[src/rtl/memory_master_pkg.sv]
// rtl/memory_master_pkg.sv - width, state and strobe encodings shared by memory_master
package memory_master_pkg;

  localparam logic [1:0] WIDTH_BYTE = 2'b00;
  localparam logic [1:0] WIDTH_HALF = 2'b01;
  localparam logic [1:0] WIDTH_WORD = 2'b10;
  localparam logic [1:0] WIDTH_RSVD = 2'b11;

  localparam logic [3:0] STROBES_WORD = 4'b1111;
  localparam logic [3:0] STROBES_HI   = 4'b1100;
  localparam logic [3:0] STROBES_LO   = 4'b0011;

  typedef enum logic {
    IDLE   = 1'b0,
    ACCESS = 1'b1
  } state_t;

endpackage

[src/rtl/byte_lane_steer.sv]
// rtl/byte_lane_steer.sv - big-endian byte lane steering for stores and load extraction/extension
module byte_lane_steer
  import memory_master_pkg::*;
(
  input  logic [1:0]  store_width,
  input  logic [1:0]  store_offset,
  input  logic [31:0] store_data,
  output logic [3:0]  store_strobes,
  output logic [31:0] store_lanes,
  input  logic [1:0]  load_width,
  input  logic [1:0]  load_offset,
  input  logic        load_signed,
  input  logic [31:0] load_lanes,
  output logic [31:0] load_data
);

  logic [7:0]  sel_byte;
  logic [15:0] sel_half;

  always_comb begin
    store_strobes = STROBES_WORD;
    store_lanes   = store_data;
    case (store_width)
      WIDTH_BYTE: begin
        // offset 0 is the most significant lane
        store_strobes = 4'b1000 >> store_offset;
        store_lanes   = {4{store_data[7:0]}};
      end
      WIDTH_HALF: begin
        store_strobes = store_offset[1] ? STROBES_LO : STROBES_HI;
        store_lanes   = {2{store_data[15:0]}};
      end
      default: begin
        store_strobes = STROBES_WORD;
        store_lanes   = store_data;
      end
    endcase
  end

  always_comb begin
    sel_byte = load_lanes[31:24];
    case (load_offset)
      2'd0:    sel_byte = load_lanes[31:24];
      2'd1:    sel_byte = load_lanes[23:16];
      2'd2:    sel_byte = load_lanes[15:8];
      default: sel_byte = load_lanes[7:0];
    endcase
    sel_half = load_offset[1] ? load_lanes[15:0] : load_lanes[31:16];

    load_data = load_lanes;
    case (load_width)
      WIDTH_BYTE: load_data = {{24{load_signed & sel_byte[7]}}, sel_byte};
      WIDTH_HALF: load_data = {{16{load_signed & sel_half[15]}}, sel_half};
      default:    load_data = load_lanes;
    endcase
  end

endmodule

[src/rtl/memory_master.sv]
// rtl/memory_master.sv - CPU load/store to word bus initiator; MEMORY_MASTER_ALIGN_CHECK_EN enables misalignment errors
module memory_master
  import memory_master_pkg::*;
#(
  parameter int unsigned WAIT_STATES = 0
) (
  input  logic        clock,
  input  logic        reset,
  input  logic        req_valid,
  output logic        req_ready,
  input  logic        req_write,
  input  logic [1:0]  req_width,
  input  logic        req_signed,
  input  logic [31:0] req_address,
  input  logic [31:0] req_data,
  output logic        resp_valid,
  output logic [31:0] resp_data,
  output logic        resp_error,
  output logic [29:0] bus_address,
  output logic [31:0] bus_data_out,
  input  logic [31:0] bus_data_in,
  output logic [3:0]  bus_data_strobes,
  output logic        bus_read,
  output logic        bus_write
);

  state_t      state, state_next;
  logic [3:0]  wait_cnt;
  logic [1:0]  acc_width, acc_offset;
  logic        acc_signed, acc_write;
  logic        accept, bad_request, access_done;
  logic [1:0]  eff_width, eff_offset;
  logic [3:0]  st_strobes;
  logic [31:0] st_lanes, ld_data;

  assign req_ready   = (state == IDLE);
  assign accept      = req_valid && req_ready;
  assign access_done = (state == ACCESS) && (wait_cnt == 4'd0);

  always_comb begin
    bad_request = 1'b0;
    eff_width   = req_width;
    eff_offset  = req_address[1:0];
`ifdef MEMORY_MASTER_ALIGN_CHECK_EN
    case (req_width)
      WIDTH_HALF: bad_request = req_address[0];
      WIDTH_WORD: bad_request = |req_address[1:0];
      WIDTH_RSVD: bad_request = 1'b1;
      default:    bad_request = 1'b0;
    endcase
`else
    // misaligned offsets are silently rounded down to the access width
    case (req_width)
      WIDTH_HALF: eff_offset = {req_address[1], 1'b0};
      WIDTH_WORD, WIDTH_RSVD: begin
        eff_width  = WIDTH_WORD;
        eff_offset = 2'b00;
      end
      default: eff_offset = req_address[1:0];
    endcase
`endif
  end

  byte_lane_steer u_steer (
    .store_width   (eff_width),
    .store_offset  (eff_offset),
    .store_data    (req_data),
    .store_strobes (st_strobes),
    .store_lanes   (st_lanes),
    .load_width    (acc_width),
    .load_offset   (acc_offset),
    .load_signed   (acc_signed),
    .load_lanes    (bus_data_in),
    .load_data     (ld_data)
  );

  always_ff @(posedge clock or negedge reset) begin
    if (!reset) state <= IDLE;
    else        state <= state_next;
  end

  always_comb begin
    state_next = state;
    case (state)
      IDLE:    if (accept && !bad_request) state_next = ACCESS;
      ACCESS:  if (wait_cnt == 4'd0) state_next = IDLE;
      default: state_next = IDLE;
    endcase
  end

  always_ff @(posedge clock or negedge reset) begin
    if (!reset) begin
      wait_cnt         <= 4'd0;
      acc_width        <= WIDTH_WORD;
      acc_offset       <= 2'b00;
      acc_signed       <= 1'b0;
      acc_write        <= 1'b0;
      bus_address      <= '0;
      bus_data_out     <= '0;
      bus_data_strobes <= '0;
      bus_read         <= 1'b0;
      bus_write        <= 1'b0;
      resp_valid       <= 1'b0;
      resp_data        <= '0;
      resp_error       <= 1'b0;
    end else begin
      resp_valid <= 1'b0;
      if (accept) begin
        if (bad_request) begin
          resp_valid <= 1'b1;
          resp_error <= 1'b1;
          resp_data  <= '0;
        end else begin
          bus_address      <= req_address[31:2];
          bus_data_strobes <= st_strobes;
          bus_data_out     <= st_lanes;
          bus_read         <= !req_write;
          bus_write        <= req_write;
          wait_cnt         <= WAIT_STATES[3:0];
          acc_width        <= eff_width;
          acc_offset       <= eff_offset;
          acc_signed       <= req_signed;
          acc_write        <= req_write;
        end
      end else if (access_done) begin
        resp_valid       <= 1'b1;
        resp_error       <= 1'b0;
        resp_data        <= acc_write ? 32'd0 : ld_data;
        bus_read         <= 1'b0;
        bus_write        <= 1'b0;
        bus_data_strobes <= 4'b0000;
      end else if (state == ACCESS) begin
        wait_cnt <= wait_cnt - 4'd1;
      end
    end
  end

endmodule

[config.mk]
export PLATFORM = asap7
export DESIGN_NAME = memory_master
export DESIGN_NICKNAME = d
export VERILOG_FILES = /design/src/rtl/memory_master_pkg.sv /design/src/rtl/byte_lane_steer.sv /design/src/rtl/memory_master.sv
export SDC_FILE = /design/constraint.sdc
export NUM_CORES = 1
export LEC_CHECK = 0
export BUFFER_PORTS_ARGS = -buffer_cell BUFx4_ASAP7_75t_R
export CORE_MARGIN = 1
export CORE_UTILIZATION = 54
export CORNER = TC
export DETAILED_ROUTE_END_ITERATION = 10
export HOLD_SLACK_MARGIN = 8.0
export PLACE_DENSITY_LB_ADDON = 0.05
export SLEW_MARGIN = 20
export SYNTH_ARGS = -nofsm -noshare
export SYNTH_HDL_FRONTEND = slang
export SYNTH_HIERARCHICAL = 1
export SYNTH_MINIMUM_KEEP_SIZE = 0
export SYNTH_SLANG_ARGS = --single-unit
[constraint.sdc]
# times in ps, capacitances in fF
create_clock -name clock -period 395 [get_ports clock]
set_input_delay 79 -clock clock [delete_from_list [all_inputs] [get_ports clock]]
set_output_delay 79 -clock clock [all_outputs]
set_load 3 [all_outputs]
==> summary.txt, run 1 <==
CTS
  • Post_cts resized: 0
  • Worst-path clk slew: 32 ps
  • TritonCTS clock tree: done
  • Setup Fix Bufs, Post-CTS: 0
  • Skew-Pair Late Insertion Delay: 68 ps
  • CTS max path bufs: 2
  • Clock Tree Root: BUFx4
  • CTS H-Tree Depth: 3
  • CTS sink cnt: 112
  • Cts bufs inserted: 9
  • CTS Hold Bufs: 0

Place
  • Number of port buffers: 204
  • HPWL after DPL: 1640 um
  • Post-place setup slack: 54.2 ps
  • Gp weighted congestion: 0.576

Logic synthesis
  • Top post-synthesis cells by area: DFFASRHQNx1 (47%), AO21x1 (12%), AND3x1 (6.8%)
  • Seq/Total Area, Yosys: 47.1%
  • Seq cells post-synth: 112
  • Synth warnings: 33
  • Main synth FF type: DFFASRHQNx1
  • Post-synth top area share: 47.1%
  • Synth cell types: 29
  • Cell Area, Synth: 90.1 sq um
  • Syn Inst Count: 676
  • Synthesized area per cell: 0.133 sq um
  • Synth area leader: DFFASRHQNx1
  • Ys async rst share: 100%

GRT
  • Vias in the first global route: 6988
  • First-pass GRT wire length: 3530 um
  • Pin count of the biggest net entering global routing: 77
  • GRT overflow: 0
  • Gr usage total: 12.1%

Power
  • Pleak: 86.0 nW
  • Combinational Power Share: 59.5%
  • Clock power frac: 9.8%
  • Switching power total: 0.000750 W
  • Int Pwr: 0.00111 W
  • Power density over the cells: 15900 nW/um^2
  • Sequential share of power: 30.6%
  • Switching share of power: 40.3%
  • Worst vdd ir: 0.00540 V

Timing
  • Rel. slew slack: 29.0%
  • Fmax: 2.86 GHz
  • Worst-margin pin slew: 227 ps
  • RSZ-0062 raised after global routing: no
  • Final setup fails: 0
  • WHS: 32.3 ps
  • Setup TNS: 0 ps
  • Worst Setup Slack, final: 45.0 ps
  • Final Max Tran Viols: 0
  • Post-layout min period: 350 ps
  • Final period util: 88.6%
  • Final hold violations: 0
  • Skew final: 4.85 ps

Routing
  • Vias per inst: 7.14
  • M4 wire length: 275 um
  • Initial DRC Count: 213
  • DR top layer: M5
  • Final ANT Viol Nets: 0
  • Routed length on M3: 1060 um
  • Routed WL per cell: 2.13 um
  • DRC Markers: 0
  • Routed wire length: 2230 um
  • TritonRoute pass-1 iters: 5
  • M2 WL: 777 um
  • Total number of vias: 7496

Floorplan
  • Initial Utilization: 55.3%
  • Die Y: 14.9 um
  • # IOs: 206
  • Core region area: 163 sq um
  • Die Width: 14.9 um
  • Die area: 223 sq um
  • Rows: 47

Finish
  • Syn-to-layout area delta: 29.7%
  • Antenna cells: 0
  • Final Net Count: 1054
  • Layout cell share with drive strength beyond 1: 36.3%
  • Fill cells: 916

Worst setup path
  • CP endpoint kind: flip-flop
  • Crit path max fanout: 16
  • CP cell instances: INVx1 > INVx2 > AO21x1 > AND3x1 > AO221x2 > AND4x1 > AO21x2
  • Largest stage delay, worst path: 65 ps
  • Worst EP required: 446 ps
  • RR Startpoint: acc_offset[1]
  • Worst flop-to-flop path endpoint: resp_data[20]
  • FF-to-FF path depth: 7
  • CP max stage cell: AND3x1
  • Data arrival time of the critical path: 401 ps
  • R2r setup slk: 45 ps
  • Startpoint Class: flip-flop
  • WS Path Type: reg -> reg

Run
  • Max-cap violations: 0

Min path
  • HP Class: in -> async

Outcome
  • Status: completed
[worst max-delay path by stage]
stage	from	to	cells after the start
after floorplan	acc_offset[1]	resp_data[21]	8
after global placement	acc_offset[1]	resp_data[16]	7
after detailed placement	acc_offset[1]	resp_data[21]	7
after CTS	acc_offset[1]	resp_data[20]	7
after global routing	acc_offset[1]	resp_data[20]	7
final	acc_offset[1]	resp_data[20]	7
[state kept, by name, summed over array words and instances (netlist names)]
signal / cells
acc_width: 2
resp_valid: 1
acc_write: 1
bus_write: 1
state: 1
bus_address: 30
bus_data_strobes: 4
acc_signed: 1
bus_read: 1
acc_offset: 2
bus_data_out: 32
wait_cnt: 4
resp_data: 32
[final cells by class]
cell class | count | area, sq um | area share, %
multi-input cells | 379 | 37.2 | 31.8
inverters | 120 | 5.26 | 4.50
tie cells | 113 | 4.94 | 4.23
clock inverters | 4 | 0.831 | 0.711
clock buffers | 12 | 1.34 | 1.15
flip-flops and latches | 112 | 42.5 | 36.3
repair buffers | 216 | 22.2 | 19.0
well taps | 94 | 2.74 | 2.34
[synth_stat cells (all sizes together), types with 2 or more instances]
| cell | count |
|---|---|
| NAND2 | 4 |
| AO222 | 12 |
| OR3 | 2 |
| OAI21 | 3 |
| AO22 | 7 |
| AO221 | 17 |
| DFFASRHQN | 112 |
| AND2 | 46 |
| OA21 | 12 |
| AND3 | 70 |
| AO32 | 6 |
| AND4 | 33 |
| NOR2 | 3 |
| AO21 | 158 |
| INV | 120 |
| OR2 | 4 |
| BUF | 63 |
[placed cells by master (no fill, tap or decap), drive strengths merged]
master and instances:
AND2 46, AND3 70, AND4 33, AO21 158, AO22 7, AO221 17, AO222 12, AO32 6
AOI21 1, AOI211 1, BUF 228, CKINVDC 2, DFFASRHQN 112, INV 122, NAND2 4, NOR2 3
OA21 12, OAI21 3, OR2 4, OR3 2, TIEHI 112, TIELO 1
[critical path: cells and delay by family (launching register included)]
kind                   cells  cell delay, ps
AO/OA/AOI/OAI              3              93
flip-flops                 1              59
buffers and inverters      2              83
AND/OR/NAND/NOR            2              96
[power groups by stage]
stage	Combinational, W	Clock (W)	Sequential (W)
floorplan	0.000822	0	0.000564
global placement	0.00109	0	0.000578
detailed placement	0.00110	0	0.000582
CTS	0.00111	0.000186	0.000570
global route	0.00115	0.000193	0.000577
finish	0.00111	0.000183	0.000570
[kinds of logic (layout without fill, tap and decap cells)]
kind of cell / Yosys count / after routing / share of synthesized area [%]
AOI/OAI and AO/OA: 217 / 217 / 24.9
buffers and inverters: 183 / 352 / 11.6
and+or+nand+nor: 162 / 162 / 16.3
DFF: 112 / 112 / 47.1
other: 2 / 113 / 0.0971
[routing by layer]
layer  vias to the layer above  global-route usage (%)
M7                           -                       0
M6                           0                       0
M5                           0                    4.75
M4                         133                    3.37
M3                         650                    23.7
M2                        3985                    27.9
M1                        2728                       -
[per-stage QoR]
step                      std cells  utilization (%)  cell area, sq um  power, W
after global placement         1034             70.3               115   0.00167
after CTS                      1050             71.7               117   0.00186
final                          1050             71.7               117   0.00186
after detailed placement       1034             70.3               115   0.00168
after global routing           1050             71.7               117   0.00192
after floorplan                 787                -              95.0   0.00139
No activity file was read; power rests on OpenSTA's default activity.
==> run 2: changes to the inputs <==
--- a/config.mk
+++ b/config.mk
@@ -6,6 +6,7 @@
 export NUM_CORES = 1
 export LEC_CHECK = 0
 export BUFFER_PORTS_ARGS = -buffer_cell BUFx4_ASAP7_75t_R
+export CORE_ASPECT_RATIO = 0.5
 export CORE_MARGIN = 1
 export CORE_UTILIZATION = 54
 export CORNER = TC
==> constraint.sdc (replaced) <==
# times in ps, capacitances in fF
create_clock -name clock -period 390 [get_ports clock]
set_input_delay 78 -clock clock [delete_from_list [all_inputs] [get_ports clock]]
set_output_delay 78 -clock clock [all_outputs]
set_load 3 [all_outputs]
==> run 2 against run 1 <==
Against the previous run: register-to-register slack gained 3 ps; largest cell class unchanged; combinational power is essentially flat; sequential share of layout area grew 0.29 points; clock skew shrank 0.66 ps; total power grew 1.3%; global-route usage shrank 0.36 points; via count shrank 1.1%; wire length shrank 1.9%; clock power grew 5%; design area shrank 0.80%; critical path depth is the same; sequential cell count is the same.
==> summary.txt, run 2 (synthesis gave the netlist of run 1 again) <==
Timing
  • Final setup fails: 0 (unchanged)
  • Fmax: 2.92 GHz (+2.3%)
  • Rel. slew slack: 28.7% (-0.35 points)
  • WHS: 18.2 ps (-14.2 ps)
  • Worst Setup Slack, final: 47.9 ps (+2.92 ps)
  • Worst-margin pin slew: 228 ps (+1.14 ps)
  • Final period util: 87.7% (-0.90 points)
  • Setup TNS: 0 ps (unchanged)
  • Final Max Tran Viols: 0 (unchanged)
  • RSZ-0062 raised after global routing: no
  • Final hold violations: 0 (unchanged)
  • Skew final: 4.19 ps (-0.661 ps)
  • Post-layout min period: 342 ps (-7.92 ps)

Finish
  • Commonest cells after routing, fill and taps aside: BUFx4 (213), AO21x1 (128), INVx1 (119), DFFASRHQNx1 (112), TIEHIx1 (112)
  • Design area: 116 sq um (-0.80%)
  • Most common cell after layout, fill and taps aside: BUFx4
  • Final Net Count: 1055 (+0.095%)
  • Syn-to-layout area delta: 28.7%
  • Layout cell share with drive strength beyond 1: 36.4% (+0.067 points)
  • Largest regs: bus_data_out (32), resp_data (32), bus_address (30)
  • Final core occ: 71.5% (-0.16 points)
  • Antenna cells: 0 (unchanged)

CTS
  • Worst-path clk slew: 35 ps (+3 ps)
  • Cts bufs inserted: 9 (unchanged)
  • Setup Fix Bufs, Post-CTS: 0 (unchanged)
  • CTS H-Tree Depth: 3 (unchanged)
  • Post_cts resized: 0 (unchanged)
  • TritonCTS clock tree: done
  • CTS Hold Bufs: 0 (unchanged)
  • Skew-Pair Late Insertion Delay: 67 ps (about the same)
  • CTS sink cnt: 112 (unchanged)
  • CTS max path bufs: 2 (unchanged)
  • Clock Tree Root: BUFx4

GRT
  • GRT overflow: 0 (unchanged)
  • Gr usage total: 11.8% (-0.36 points)
  • Pin count of the biggest net entering global routing: 76 (-1.3%)
  • First-pass GRT wire length: 3410 um (-3.4%)
  • Vias in the first global route: 6824 (-2.3%)

Worst setup path
  • WS Path Type: reg -> reg
  • CP cell instances: INVx1 > INVx1 > AND3x1 > AO22x2 > AO221x2 > AND4x1 > AO21x2
  • FF-to-FF path depth: 7 (unchanged)
  • Largest stage delay, worst path: 65 ps (about the same)
  • Crit path launch: acc_width[0]
  • RR Startpoint: acc_width[0]
  • Startpoint Class: flip-flop
  • Worst EP required: 441 ps (-5 ps)
  • Worst flop-to-flop path endpoint: resp_data[16]
  • Crit path max fanout: 25 (+9)
  • Crit path to: resp_data[16]
  • R2r setup slk: 48 ps (+3 ps)
  • Crit path max-delay family: compound AO/OA/AOI/OAI gates
  • Data arrival time of the critical path: 393 ps (-8 ps)
  • CP dominant cell by count: INVx1
  • CP endpoint kind: flip-flop
  • Crit path buffers/inverters: 2 (unchanged)
  • CP max stage cell: AO22x2
  • Stages on the worst setup path: 7 (unchanged)

Routing
  • DRC Markers: 0 (unchanged)
  • Initial DRC Count: 244 (+15%)
  • Total number of vias: 7417 (-1.1%)
  • Routed WL per cell: 2.14 um (+0.71%)
  • Final ANT Viol Nets: 0 (unchanged)
  • Vias per inst: 7.25 (+1.6%)
  • Routed wire length: 2190 um (-1.9%)
  • TritonRoute pass-1 iters: 4 (-1)

Run
  • Max-cap violations: 0 (unchanged)

Min path
  • HP Class: in -> async

Place
  • Number of port buffers: 204 (unchanged)
  • Gp weighted congestion: 0.578 (+0.36%)
  • HPWL after DPL: 1590 um (-3.3%)
  • Dpl cell area: 114 sq um (-0.74%)
  • Post-place setup slack: 49.2 ps (-4.92 ps)

Floorplan
  • Die Width: 20.3 um (+36%)
  • Core region area: 162 sq um (-0.58%)
  • # IOs: 206 (unchanged)
  • Die area: 226 sq um (+1.4%)
  • Initial Utilization: 55.6% (+0.32 points)
  • Die Y: 11.1 um (-25%)
  • Rows: 33 (-30%)

Power
  • Worst vdd ir: 0.00437 V (-19%)
  • Pleak: 86.2 nW (+0.18%)
  • Power density over the cells: 16300 nW/um^2 (+2.1%)

Outcome
  • Status: completed
run 2: how the worst min path moves through the flow:
stage	start	to	slack, ps	cells after the start
detailed placement	wait_cnt[3]	wait_cnt[3]	64	1
global route	reset	bus_data_out[25]	27	1
global placement	wait_cnt[3]	wait_cnt[3]	64	1
CTS	reset	bus_data_out[25]	32	1
floorplan	reset	acc_width[1]	51	0
finish	reset	bus_data_out[25]	18	1
run 2: cell type report:
cell class,instances,area [sq um]
fill,873,46.2
sequential,112,42.5
multi-input combinational,379,37.2
timing repair buffer,217,22.1
inverter,120,5.26
tie,113,4.94
tap,66,1.92
clock buffer,12,1.47
clock inverter,4,0.612
run 2: per-layer routing:
metal	global-route usage, %	up-vias	share of wire [%]	wire (um)
M1	-	2730	-	-
M4	5.83	110	16	353
M3	21.4	635	44	958
M2	27.2	3940	35	773
M5	3.71	2	4.8	106
M6	0	0	0	0
M7	0	-	0	0
run 2: power breakdown:
group | internal [W] | switching [W] | leakage [nW]
registers | 0.000516 | 0.0000620 | 18.3
logic | 0.000542 | 0.000572 | 65.5
clock network | 0.0000761 | 0.000117 | 2.36
total | 0.00113 | 0.000751 | 86.2
run 2: stage by stage:
step                      power, W  instances
after floorplan            0.00140        787
after global placement     0.00169       1007
after detailed placement   0.00170       1007
after CTS                  0.00189       1023
after global routing       0.00195       1023
final                      0.00188       1023
==> run 3: changes to the inputs <==
--- a/config.mk
+++ b/config.mk
@@ -5,10 +5,11 @@
 export SDC_FILE = /design/constraint.sdc
 export NUM_CORES = 1
 export LEC_CHECK = 0
+export ABC_AREA = 1
 export BUFFER_PORTS_ARGS = -buffer_cell BUFx4_ASAP7_75t_R
 export CORE_ASPECT_RATIO = 0.5
 export CORE_MARGIN = 1
-export CORE_UTILIZATION = 54
+export CORE_UTILIZATION = 55
 export CORNER = TC
 export DETAILED_ROUTE_END_ITERATION = 10
 export HOLD_SLACK_MARGIN = 8.0
==> run 3 against run 2 <==
Against the previous run: worst hold slack got worse by 0.19 ps; sequential share of layout area decreased by 3.1 points; utilization decreased by 1.7 points; first-iteration DRC count decreased by 26%; non-clock buffer count increased by 2; design area increased by 9.1%; critical path depth increased by 4; wire length increased by 0.50%; critical path type unchanged; critical endpoint is now resp_data[9].
==> summary.txt, run 3 <==
Floorplan
  • # IOs: 206 (unchanged)
  • Die Width: 21.2 um (+4.7%)
  • Rows: 35 (+6.1%)
  • Core region area: 181 sq um (+12%)
  • Initial Utilization: 56.1% (+0.52 points)
  • Die Y: 11.6 um (+4.3%)
  • Die area: 246 sq um (+9.2%)

Finish
  • Largest regs: bus_data_out (32), resp_data (32), bus_address (30)
  • Antenna cells: 0 (unchanged)
  • Most common cell after layout, fill and taps aside: BUFx4
  • Final core occ: 69.8% (-1.7 points)
  • Final Net Count: 1119 (+6.1%)
  • Layout cell share with drive strength beyond 1: 31.3% (-5.0 points)
  • Syn-to-layout area delta: 24.5%
  • Area of the multi-input gates: 47.2 sq um (+27%)
  • Commonest cells after routing, fill and taps aside: BUFx4 (213), INVx1 (127), DFFASRHQNx1 (112), TIEHIx1 (112), AO21x1 (94)
  • Finished Layout Cells: 1091 (+6.6%)
  • Register area: 42.5 sq um (unchanged)
  • Fill cells: 993 (+14%)

Routing
  • Final ANT Viol Nets: 0 (unchanged)
  • Routed WL per cell: 2.02 um (-5.8%)
  • Initial DRC Count: 181 (-26%)
  • Total number of vias: 7362 (-0.74%)
  • TritonRoute pass-1 iters: 4 (unchanged)
  • DRC Markers: 0 (unchanged)
  • Routed wire length: 2200 um (+0.50%)
  • Vias per inst: 6.75 (-6.9%)

Worst setup path
  • Crit path max-delay family: simple AND/OR/NAND/NOR gates
  • CP max stage cell: DFFASRHQNx1
  • Data arrival time of the critical path: 410 ps (+17 ps)
  • Largest stage delay, worst path: 69 ps (+4 ps)
  • RR Startpoint: acc_offset[1]
  • R2r setup slk: 27 ps (-21 ps)
  • Worst flop-to-flop path endpoint: resp_data[9]
  • CP dominant cell by count: NAND2x1
  • Startpoint Class: flip-flop
  • Worst EP required: 437 ps (-4 ps)
  • WS Path Type: reg -> reg
  • FF-to-FF path depth: 11 (+4)
  • Crit path buffers/inverters: 3 (+1)
  • CP cell instances: INVx1 > INVx2 > NAND2x1 > NAND2x1 > NOR2x1 > OAI21x1 > BUFx6f > NAND2x1 > AND2x2 > NAND3x1 > OAI21x1
  • CP endpoint kind: flip-flop
  • Crit path max fanout: 24 (-4.0%)

Place
  • HPWL after DPL: 1670 um (+5.4%)
  • Number of port buffers: 204 (unchanged)
  • Post-Place Cells: 1075 (+6.8%)
  • Gp weighted congestion: 0.557 (-3.7%)
  • Post-place setup slack: 37.7 ps (-11.5 ps)

CTS
  • Skew-Pair Late Insertion Delay: 69 ps (+2 ps)
  • TritonCTS clock tree: done
  • CTS sink cnt: 112 (unchanged)
  • CTS H-Tree Depth: 3 (unchanged)
  • Post_cts resized: 0 (unchanged)
  • CTS Hold Bufs: 0 (unchanged)
  • Cts bufs inserted: 9 (unchanged)
  • CTS max path bufs: 2 (unchanged)
  • Worst-path clk slew: 34 ps (about the same)
  • Clock Tree Root: BUFx4
  • Setup Fix Bufs, Post-CTS: 0 (unchanged)

Logic synthesis
  • Post-synthesis compound-gate area fraction: 16.9% (-8.0 points)
  • Largest family of logic cells by synthesized area: simple AND/OR/NAND/NOR gates
  • Syn Inst Count: 733 (+8.4%)
  • Synthesized area per cell: 0.139 sq um (+4.0%)
  • Synth area leader: DFFASRHQNx1
  • XOR/XNOR Fraction of Synth Area: 0.316% (+0.32 points)
  • Seq cells post-synth: 112 (unchanged)
  • Post-synth top area share: 41.8% (-5.3 points)
  • Post-synthesis simple-gate area fraction: 29.2% (+13 points)
  • Adder-cell share of the synthesized area: 0% (unchanged)
  • Ys async rst share: 100% (unchanged)
  • Seq/Total Area, Yosys: 41.8% (-5.3 points)
  • Cell Area, Synth: 102 sq um (+13%)
  • Top post-synthesis cells by area: DFFASRHQNx1 (42%), AO21x1 (8.1%), AND3x1 (7.2%)
  • Count leader, synth: INVx1
  • Post-synth top cells: INVx1 (128), DFFASRHQNx1 (112), AO21x1 (94)
  • Synth warnings: 33 (unchanged)
  • Main synth FF type: DFFASRHQNx1
  • Synth cell types: 30 (+3.4%)

Outcome
  • Status: completed

Power
  • Sequential share of power: 37.2% (+6.6 points)
  • Switching share of power: 38.6% (-1.2 points)
  • Worst vdd ir: 0.00280 V (-36%)
  • Pleak: 92.2 nW (+6.9%)
  • Power density over the cells: 7410 nW/um^2 (-54%)
  • Pwr Total: 0.000938 W (-50%)
  • Int Pwr: 0.000576 W (-49%)
  • Clock power frac: 19.1% (+8.9 points)
  • Combinational Power Share: 43.8% (-15 points)
  • Switching power total: 0.000362 W (-52%)

Timing
  • Final setup fails: 0 (unchanged)
  • Rel. slew slack: 33.3% (+4.7 points)
  • Final Max Tran Viols: 0 (unchanged)
  • Worst Setup Slack, final: 26.9 ps (-21.0 ps)
  • RSZ-0062 raised after global routing: no
  • Setup TNS: 0 ps (unchanged)
  • Post-layout min period: 363 ps (+21.0 ps)
  • Final hold violations: 0 (unchanged)
  • Fmax: 2.75 GHz (-5.8%)
  • Skew final: 5.79 ps (+1.60 ps)
  • Worst-margin pin slew: 213 ps (-15.0 ps)
  • Final period util: 93.1% (+5.4 points)

GRT
  • First-pass GRT wire length: 3550 um (+4.0%)
  • Pin count of the biggest net entering global routing: 66 (-13%)
  • Vias in the first global route: 7189 (+5.3%)
  • Gr usage total: 11.1% (-0.70 points)
  • GRT overflow: 0 (unchanged)

Run
  • Max-cap violations: 0 (unchanged)

Min path
  • HP Class: in -> async
==> run 3: worst reg2reg max path, stage by stage, from the launching register on <==
cell	delay, ps
DFFASRHQNx1	69
INVx1	32
INVx2	33
NAND2x1	22
NAND2x1	16
NOR2x1	20
OAI21x1	13
BUFx6f	48
NAND2x1	37
AND2x2	26
NAND3x1	13
OAI21x1	12
==> run 3: worst max-delay path by stage <==
stage,from,endpoint,slack (ps),cells after the start
5_1_grt,acc_offset[1],resp_data[9],14,11
4_1_cts,acc_offset[1],resp_data[9],29,11
3_5_place_dp,acc_offset[1],resp_data[11],38,11
6_report,acc_offset[1],resp_data[9],27,11
3_3_place_gp,req_width[1],bus_data_out[9],41,8
2_1_floorplan,acc_width[0],resp_data[23],75,9
==> run 3: cell families after synthesis <==
kind of cell / Yosys count
AO/OA/AOI/OAI: 166
XOR/XNOR: 2
buffers and inverters: 189
flip-flops: 112
other: 2
AND/OR/NAND/NOR: 262
==> run 3: cell type report <==
type | count | area share, %
clock buffer | 11 | 0.922
clock inverter | 5 | 0.392
inverter | 131 | 4.59
multi-input combinational | 430 | 37.3
sequential | 112 | 33.6
tap | 70 | 1.61
tie | 113 | 3.91
timing repair buffer | 219 | 17.7
==> run 3: metal layers <==
metal	vias to the layer above	GRT usage [%]	wire (um)
M1	2785	-	-
M2	3948	24.7	790
M3	505	20.3	987
M4	124	6.51	313
M5	0	3.19	111
M6	0	0	0
M7	-	0	0
==> run 3: power by group through the flow <==
stage,Combinational [W],Clock [W],Sequential [W]
2_1_floorplan,0.000284,0,0.000351
3_3_place_gp,0.000409,0,0.000357
3_5_place_dp,0.000411,0,0.000358
4_1_cts,0.000412,0.000181,0.000349
5_1_grt,0.000429,0.000191,0.000352
6_report,0.000410,0.000179,0.000349
==> run 3: stage by stage <==
step,area [sq um],hold WS (ps)
4_1_cts,127,24.0
3_5_place_dp,125,56.8
2_1_floorplan,106,51.3
6_report,127,18.0
3_3_place_gp,125,56.6
5_1_grt,127,19.1
